--- src/rtl/beam_pkg.sv ---
// Shared beamformer constants: default datapath widths and signed saturation limits.
package beam_pkg;

  localparam int unsigned BEAM_IN_W  = 23;
  localparam int unsigned BEAM_OUT_W = 16;

  function automatic longint sat_max(input int unsigned w);
    return (longint'(1) <<< (w - 1)) - 1;
  endfunction

  function automatic longint sat_min(input int unsigned w);
    return -(longint'(1) <<< (w - 1));
  endfunction

endpackage

--- src/rtl/sync_fifo.sv ---
// Flop-based synchronous FIFO; a push while full is accepted only alongside a pop.
module sync_fifo #(
  parameter int unsigned WIDTH = 16,
  parameter int unsigned DEPTH = 4
) (
  input  logic             clk,
  input  logic             rst,
  input  logic             push,
  input  logic [WIDTH-1:0] din,
  input  logic             pop,
  output logic [WIDTH-1:0] dout,
  output logic             full,
  output logic             empty
);

  localparam int unsigned AW = (DEPTH > 1) ? $clog2(DEPTH) : 1;

  logic [WIDTH-1:0] mem_q [DEPTH];
  logic [AW-1:0]    wr_q, rd_q;
  logic [AW:0]      cnt_q;
  logic             do_push, do_pop;

  always_comb begin
    full    = (cnt_q == (AW + 1)'(DEPTH));
    empty   = (cnt_q == '0);
    do_pop  = pop & ~empty;
    do_push = push & (~full | do_pop);
    dout    = mem_q[rd_q];
  end

  always_ff @(posedge clk or posedge rst) begin
    if (rst) begin
      for (int i = 0; i < DEPTH; i++) mem_q[i] <= '0;
      wr_q  <= '0;
      rd_q  <= '0;
      cnt_q <= '0;
    end else begin
      if (do_push) begin
        mem_q[wr_q] <= din;
        wr_q        <= (wr_q == AW'(DEPTH - 1)) ? '0 : wr_q + 1'b1;
      end
      if (do_pop) begin
        rd_q <= (rd_q == AW'(DEPTH - 1)) ? '0 : rd_q + 1'b1;
      end
      case ({do_push, do_pop})
        2'b10:   cnt_q <= cnt_q + 1'b1;
        2'b01:   cnt_q <= cnt_q - 1'b1;
        default: cnt_q <= cnt_q;
      endcase
    end
  end

endmodule

--- src/rtl/beam_decimator.sv ---
// Integrate-and-dump decimator for the beam sum with round half-up, saturation and
// an output FIFO; sticky flags report clipping and dropped results.
module beam_decimator
  import beam_pkg::*;
#(
  parameter int unsigned IN_W       = BEAM_IN_W,
  parameter int unsigned OUT_W      = BEAM_OUT_W,
  parameter int unsigned DECIM_LOG2 = 2,
  parameter int unsigned OUT_SHIFT  = 7,
  parameter int unsigned FIFO_DEPTH = 4
) (
  input  logic                    clk,
  input  logic                    rst,
  input  logic signed [IN_W-1:0]  in_sum,
  input  logic                    in_valid,
  output logic signed [OUT_W-1:0] out_data,
  output logic                    out_valid,
  input  logic                    out_ready,
  output logic                    sat,
  output logic                    ovf,
  input  logic                    clr_flags
);

  localparam int unsigned S     = DECIM_LOG2 + OUT_SHIFT;
  localparam int unsigned SUM_W = IN_W + DECIM_LOG2;
  localparam int unsigned RND_W = SUM_W + 1;
  localparam int unsigned PH_W  = (DECIM_LOG2 > 0) ? DECIM_LOG2 : 1;

  localparam logic [PH_W-1:0]         PH_LAST = PH_W'((1 << DECIM_LOG2) - 1);
  localparam logic signed [RND_W-1:0] RND_OFS = RND_W'((S > 0) ? (64'd1 << (S - 1)) : 64'd0);
  localparam logic signed [RND_W-1:0] LIM_HI  = RND_W'(sat_max(OUT_W));
  localparam logic signed [RND_W-1:0] LIM_LO  = RND_W'(sat_min(OUT_W));

  logic signed [SUM_W-1:0] acc_q, sum;
  logic [PH_W-1:0]         phase_q;
  logic signed [RND_W-1:0] rnd, shifted;
  logic signed [OUT_W-1:0] res, push_data_q;
  logic                    clip, last, push_q;
  logic                    sat_q, ovf_q;
  logic                    full, empty, pop;

  always_comb begin
    sum     = acc_q + SUM_W'(in_sum);
    // One guard bit so the rounding offset cannot wrap the group sum.
    rnd     = RND_W'(sum) + RND_OFS;
    shifted = rnd >>> S;
    clip    = 1'b0;
    res     = shifted[OUT_W-1:0];
    if (shifted > LIM_HI) begin
      res  = LIM_HI[OUT_W-1:0];
      clip = 1'b1;
    end else if (shifted < LIM_LO) begin
      res  = LIM_LO[OUT_W-1:0];
      clip = 1'b1;
    end
    last      = (phase_q == PH_LAST);
    out_valid = ~empty;
    pop       = ~empty & out_ready;
  end

  always_ff @(posedge clk or posedge rst) begin
    if (rst) begin
      acc_q       <= '0;
      phase_q     <= '0;
      push_q      <= 1'b0;
      push_data_q <= '0;
      sat_q       <= 1'b0;
      ovf_q       <= 1'b0;
    end else begin
      push_q <= 1'b0;
      if (in_valid) begin
        if (last) begin
          acc_q       <= '0;
          phase_q     <= '0;
          push_q      <= 1'b1;
          push_data_q <= res;
        end else begin
          acc_q   <= sum;
          phase_q <= phase_q + 1'b1;
        end
      end
      // Set events win over a simultaneous clear.
      sat_q <= (in_valid & last & clip) | (sat_q & ~clr_flags);
      ovf_q <= (push_q & full & ~pop) | (ovf_q & ~clr_flags);
    end
  end

  assign sat = sat_q;
  assign ovf = ovf_q;

  sync_fifo #(
    .WIDTH(OUT_W),
    .DEPTH(FIFO_DEPTH)
  ) u_fifo (
    .clk  (clk),
    .rst  (rst),
    .push (push_q),
    .din  (push_data_q),
    .pop  (pop),
    .dout (out_data),
    .full (full),
    .empty(empty)
  );

endmodule

--- config.mk ---
export PLATFORM = asap7
export DESIGN_NAME = beam_decimator
export DESIGN_NICKNAME = d
export VERILOG_FILES = /design/src/rtl/beam_pkg.sv /design/src/rtl/sync_fifo.sv /design/src/rtl/beam_decimator.sv
export SDC_FILE = /design/constraint.sdc
export NUM_CORES = 1
export LEC_CHECK = 0
export ABC_CLOCK_PERIOD_IN_PS = 545
export BUFFER_PORTS_ARGS = -buffer_cell BUFx2_ASAP7_75t_R
export CAP_MARGIN = 20
export CORE_MARGIN = 0.5
export CORE_UTILIZATION = 45
export CORNER = TC
export CTS_BUF_LIST = BUFx4_ASAP7_75t_R BUFx8_ASAP7_75t_R
export DETAILED_ROUTE_END_ITERATION = 10
export GPL_TIMING_DRIVEN = 0
export PLACE_DENSITY_LB_ADDON = 0.1
export SLEW_MARGIN = 20
export SYNTH_ARGS = -nofsm -noshare
export SYNTH_HDL_FRONTEND = slang
export SYNTH_SLANG_ARGS = --single-unit
--- constraint.sdc ---
# times in ps, capacitances in fF
create_clock -name clk -period 545 [get_ports clk]
set_input_delay 81.75 -clock clk [delete_from_list [all_inputs] [get_ports clk]]
set_output_delay 81.75 -clock clk [all_outputs]
set_load 2 [all_outputs]
==> impl_metrics.yaml, run 1 <==
finish:
  fill_cells: 1379
  nets: 1042
  num_antenna_cells: 0
  syn2layout_area_growth_pct: 14.5
  drive_gt1_share_pct: 34.1
cts:
  cts_buffer_depth: 2
  cts_hold_buf: 0
  ctsRootBufferMaster: "BUFx4"
  clock_latency_ps: 79
  clkTransAtPathRegs_ps: 16
  numCtsBuffers: 17
  post-cts-setup-buffers: 0
  cts_resized: 0
  cts_sinks: 117
  htree_levels: 4
  tritoncts: "built"
worst_setup_path:
  r2r_cells: 14
  worstPathArrival_ps: 577
  crit_path_end_kind: "register"
  rr_startpoint: "acc_q[0]$_DFFE_PP0P_"
  cp.required_ps: 603
  crit_fanout: 10
  crit_type: "reg -> reg"
  worstSetupStartpointType: "register"
  crit_start: "acc_q[0]$_DFFE_PP0P_"
power:
  pwr-share-seq_pct: 29.9
  cellLeakagePower_nw: 92.3
  p_sw_share_pct: 40.1
  irDropWorstVdd_v: 0.00438
  clockPowerShare_pct: 13.1
  power_frac_comb_pct: 57.0
  p_per_area_mw_per_mm2: 13300
  p_int_mw: 1.06
  p_sw_uw: 712
sta:
  slew_headroom_pct: 65.6
  skew_ps: 5.32
  tightest_slew_ps: 110
  drv_slew: 0
  finalCritPeriodShare_pct: 95.1
  rsz0062_at_grt: "false"
  fmax_mhz: 1930
  finalSetupViolations: 0
  fin_hold_ws_ps: 18.0
  hold_violations: 0
  finalSetupTns_ps: 0
  period_minus_slack_ps: 518
global_route:
  grt_util_all_layers_pct: 9.90
  grt_max_degree: 47
  grt_pass1_vias: 7356
  grt_pass1_wl_um: 3640
  grt-ovfl-total: 0
synthesis:
  synth.most_common_cell: "DFFASRHQNx1"
  synth_cells: 831
  ys_seq_elements: 117
  synthFlopType: "DFFASRHQNx1"
  yosys-top-cells-area: "DFFASRHQNx1, XNOR2x2, AOI21x1"
  seq_area_frac_synth_pct: 38.1
  ys_top_cells_by_count: "DFFASRHQNx1, INVx1, NAND2x1"
  synth_warnings: 1
  netlist_area_um2: 117
  synth_top_cell_by_area: "DFFASRHQNx1"
  async_reset_ff_share_pct: 100
  yosysTopAreaCellShare_pct: 38.1
  synth_cell_types: 48
  syn_area_per_cell_um2: 0.140
floorplanning:
  rows: 59
  die_area_um2: 292
  ios: 47
  die_w_um: 17.1
  start_util_pct: 45.6
  fp.coreArea_um2: 255
  die_h_um: 17.1
placement:
  dp_hpwl_um: 1800
  place.port_buffers: 45
  globalplace.congestion: 0.543
job:
  maxCapViolCount: 0
detailed_routing:
  wl_per_cell_um: 2.01
  via_count: 8082
  first_pass_iters: 4
  ant_nets: 0
  routed_wl_um: 2300
  dr.first_iter.drc_count: 186
  viasPerCell: 7.08
  drc: 0
outcome:
  status: "complete, no violations"
hold_path:
  hp-class: "in -> async"
final cells by class:
type / instances / area (um2) / share of cell area [%]
Buffer: 36 / 2.70 / 2.02
Clock buffer: 21 / 3.53 / 2.64
Clock inverter: 9 / 0.656 / 0.492
Inverter: 77 / 3.43 / 2.57
Multi-Input combinational cell: 600 / 66.0 / 49.5
Sequential cell: 117 / 44.4 / 33.2
Tap cell: 118 / 3.44 / 2.58
Tie cell: 117 / 5.12 / 3.84
Timing Repair Buffer: 47 / 4.16 / 3.11
registers in the layout (all words and copies together), names as in the netlist:
signal / count
push_data_q: 16
phase_q: 2
u_fifo.rd_q: 2
acc_q: 25
u_fifo.cnt_q: 3
ovf: 1
u_fifo.mem_q: 64
sat: 1
u_fifo.wr_q: 2
push_q: 1
layer usage:
metal	global-route usage [%]	routed length, um
M4	2.23	139
M3	20.7	1180
M2	23.7	953
M7	0	0
M6	0	0
M5	1.51	22
worst max-delay path, cell delays in order (launching register included):
cell and delay [ps]:
DFFASRHQNx1 62, INVx1 19, AND2x2 24, FAx1 21
INVx1 19, AO221x1 37, AND4x2 50, OR2x6 30
XOR2x1 27, AND4x2 46, AND4x2 47, AND4x1 34
AO21x2 30, BUFx6f 25, OA21x2 22
power by group through the flow:
stage / sequential, mW / combinational [mW] / clock [mW]
2_1_floorplan: 0.522 / 0.874 / 0
3_3_place_gp: 0.538 / 1.01 / 0
3_5_place_dp: 0.537 / 1.01 / 0
4_1_cts: 0.532 / 1.01 / 0.235
5_1_grt: 0.540 / 1.06 / 0.244
6_report: 0.531 / 1.01 / 0.232
cells in the final DEF, fill, tap and decap left out, types with 3 or more instances in the layout:
cell type	n
AND2x2	55
BUFx8	19
AO21x1	54
NOR2x1	27
OAI22x1	5
AO22x1	25
BUFx2	80
AO221x1	4
AND3x1	57
XOR2x2	12
INVx2	6
AND5x1	4
AND4x1	8
OR4x1	7
AND4x2	6
OR3x1	21
OA211x2	32
XNOR2x1	5
DFFASRHQNx1	117
AO32x1	11
XNOR2x2	41
NOR3x1	4
INVx1	75
AOI21x1	52
MAJx2	3
AO211x2	4
OA21x2	48
OR2x2	18
TIEHIx1	117
AO222x2	3
OAI21x1	8
NAND3x1	3
NAND2x1	61
AOI211x1	4
metrics by stage:
step | worst slack [ps] | util [%] | power, mW | cell area [um2] | cells
after floorplan | 64.9 | - | 1.40 | 122 | 947
after global placement | 8.80 | 50.2 | 1.55 | 128 | 1110
after detailed placement | 9.99 | 50.6 | 1.55 | 129 | 1112
after CTS | 26.4 | 52.2 | 1.78 | 133 | 1142
after global routing | 6.57 | 52.2 | 1.84 | 133 | 1142
final | 27.0 | 52.2 | 1.77 | 133 | 1142
cells by family (layout without fill, tap and decap cells):
| kind of cell | count (synthesis) | in the layout | synth area share (%) |
|---|---|---|---|
| xor+xnor | 60 | 60 | 8.35 |
| compound gates | 259 | 259 | 25.8 |
| other cells | 1 | 117 | 0.0375 |
| fa+ha+maj | 4 | 4 | 0.513 |
| simple gates | 277 | 277 | 22.0 |
| buf+inv | 113 | 190 | 5.22 |
| flops | 117 | 117 | 38.1 |
final timing paths:
check | endpoint | slack [ps]
max | push_data_q[7]$_DFFE_PP0P_ | 27
min | acc_q[21]$_DFFE_PP0P_ | 18
min reg2reg | u_fifo.mem_q[14]$_DFFE_PP0P_ | 57
min in group clk | ovf$_DFF_PP0_ | 29
max reg2reg | push_data_q[7]$_DFFE_PP0P_ | 27
max in group asynchronous | acc_q[9]$_DFFE_PP0P_ | 400
Power figures use the tool's default switching activity.
==> inputs of run 2 (changes only) <==
--- a/config.mk
+++ b/config.mk
@@ -8,13 +8,12 @@
 export ABC_CLOCK_PERIOD_IN_PS = 545
 export BUFFER_PORTS_ARGS = -buffer_cell BUFx2_ASAP7_75t_R
 export CAP_MARGIN = 20
-export CORE_MARGIN = 0.5
 export CORE_UTILIZATION = 45
 export CORNER = TC
 export CTS_BUF_LIST = BUFx4_ASAP7_75t_R BUFx8_ASAP7_75t_R
 export DETAILED_ROUTE_END_ITERATION = 10
 export GPL_TIMING_DRIVEN = 0
-export PLACE_DENSITY_LB_ADDON = 0.1
+export PLACE_DENSITY = 0.71
 export SLEW_MARGIN = 20
 export SYNTH_ARGS = -nofsm -noshare
 export SYNTH_HDL_FRONTEND = slang
==> run 2 against run 1 <==
Compared with the run above:
- routed wire length decreased by 2.5%
- total power about the same
- largest power group unchanged
- core utilization about the same
- sequential share of layout area about the same
- worst setup slack got worse by 0.17 ps
- register-to-register slack about the same
==> impl_metrics.yaml, run 2 (same netlist as run 1, synthesis figures left out) <==
worst_setup_path:
  rr_startpoint: "acc_q[0]$_DFFE_PP0P_"
  crit_family: "simple AND/OR/NAND/NOR gates"
  r2r_setup_slack_ps: 27
  cp_num_cells: 14
  path_buf_inv: 3
  r2r-end: "push_data_q[10]$_DFFE_PP0P_"
  crit_type: "reg -> reg"
  crit_end: "push_data_q[10]$_DFFE_PP0P_"
  r2r_cells: 14
  crit_start: "acc_q[0]$_DFFE_PP0P_"
  crit_fanout: 10
  cp.required_ps: 602
  worstPathArrival_ps: 576
  crit_chain: "INVx1 > AND2x2 > FAx1 > INVx1 > AO221x1 > AND4x2 > OR2x6 > XOR2x1 > AND4x2 > AND4x2 > AND4x1 > AO21x2 > BUFx6f > OA21x2"
  crit_path_frequent_cell: "AND4x2"
  worstSetupStartpointType: "register"
  max_stage_delay_ps: 62
  critPathSlowestCell: "DFFASRHQNx1"
  crit_path_end_kind: "register"
power:
  clockPowerShare_pct: 13.2
  pwr-share-seq_pct: 29.9
  power_frac_comb_pct: 56.9
  cellLeakagePower_nw: 92.5
  power_mw: 1.78
  irDropWorstVdd_v: 0.00511
  p_sw_share_pct: 40.3
  p_sw_uw: 716
  p_per_area_mw_per_mm2: 13300
  p_int_mw: 1.06
sta:
  tightest_slew_ps: 106
  finalSetupTns_ps: 0
  period_minus_slack_ps: 518
  skew_ps: 6.25
  setup_slack_ps: 26.8
  fmax_mhz: 1930
  finalSetupViolations: 0
  slew_headroom_pct: 66.7
  rsz0062_at_grt: "false"
  hold_violations: 0
  drv_slew: 0
  finalCritPeriodShare_pct: 95.1
job:
  maxCapViolCount: 0
global_route:
  grt_util_all_layers_pct: 8.45
  grt_pass1_wl_um: 3610
  grt_max_degree: 47
  grt_pass1_vias: 7416
  grt-ovfl-total: 0
detailed_routing:
  dr.first_iter.drc_count: 146
  ant_nets: 0
  first_pass_iters: 4
  viasPerCell: 7.11
  drc: 0
  via_count: 8126
  routed_wl_um: 2240
  wl_per_cell_um: 1.96
cts:
  cts_sinks: 117
  numCtsBuffers: 17
  clkTransAtPathRegs_ps: 16
  post-cts-setup-buffers: 0
  ctsRootBufferMaster: "BUFx4"
  tritoncts: "built"
  htree_levels: 4
  clock_latency_ps: 79
  cts_resized: 0
  cts_hold_buf: 0
  cts_buffer_depth: 2
finish:
  final_cell_mix: "DFFASRHQNx1, TIEHIx1, BUFx2"
  syn2layout_area_growth_pct: 14.6
  top_register: "u_fifo.mem_q"
  seq_area_um2: 44.4
  drive_gt1_share_pct: 34.1
  fill_cells: 1365
  fin_cells: 1143
  utilization_pct: 52.3
  multi_input_area_um2: 66.0
  num_antenna_cells: 0
  largest_reg_flops: 64
  largestRegisters: "u_fifo.mem_q x64, acc_q x25, push_data_q x16"
  nets: 1042
placement:
  globalplace.congestion: 0.549
  placed_cells: 1112
  pre_cts_ws_ps: 10.8
  dp_hpwl_um: 1770
  place.port_buffers: 45
floorplanning:
  die_h_um: 18.1
  rows: 59
  fp.coreArea_um2: 255
  die_area_um2: 327
  ios: 47
  start_util_pct: 45.6
  die_w_um: 18.1
outcome:
  status: "complete, no violations"
hold_path:
  hp-class: "in -> async"
[run 2: layout make-up]
type / instances / share of cell area, %
multi-input cells: 600 / 49.5
flip-flops and latches: 117 / 33.2
tie cells: 117 / 3.83
repair buffers: 47 / 3.11
well taps: 118 / 2.58
inverters: 77 / 2.57
clock buffers: 20 / 2.51
plain buffers: 36 / 2.02
clock inverters: 11 / 0.710
[run 2: power by group through the flow]
stage	sequential (mW)	combinational [mW]	clock [mW]
after floorplan	0.522	0.874	0
after global placement	0.538	1.00	0
after detailed placement	0.538	1.01	0
after CTS	0.532	1.01	0.237
after global routing	0.539	1.06	0.246
final	0.531	1.01	0.234
[run 2: worst min-delay path by stage]
| stage | slack (ps) | startpoint | to |
|---|---|---|---|
| CTS | 18 | rst | acc_q[23]$_DFFE_PP0P_ |
| detailed placement | 56 | acc_q[24]$_DFFE_PP0P_ | acc_q[24]$_DFFE_PP0P_ |
| finish | 19 | rst | acc_q[22]$_DFFE_PP0P_ |
| global route | 16 | rst | acc_q[22]$_DFFE_PP0P_ |
| floorplan | 54 | acc_q[24]$_DFFE_PP0P_ | acc_q[24]$_DFFE_PP0P_ |
| global placement | 57 | acc_q[24]$_DFFE_PP0P_ | acc_q[24]$_DFFE_PP0P_ |
[run 2: per-stage QoR]
stage	hold WS [ps]	cell area (um2)
2_1_floorplan	54.0	122
3_3_place_gp	57.2	128
3_5_place_dp	56.2	129
4_1_cts	17.5	134
5_1_grt	15.8	134
6_report	18.5	134
[run 2: metal layers]
layer | routed length (um) | vias up | track usage [%]
M5 | 34 | 0 | 1.52
M3 | 1130 | 330 | 17.4
M1 | - | 3149 | -
M4 | 162 | 39 | 1.93
M2 | 916 | 4608 | 20.4
M6 | 0 | 0 | 0
M7 | 0 | - | 0
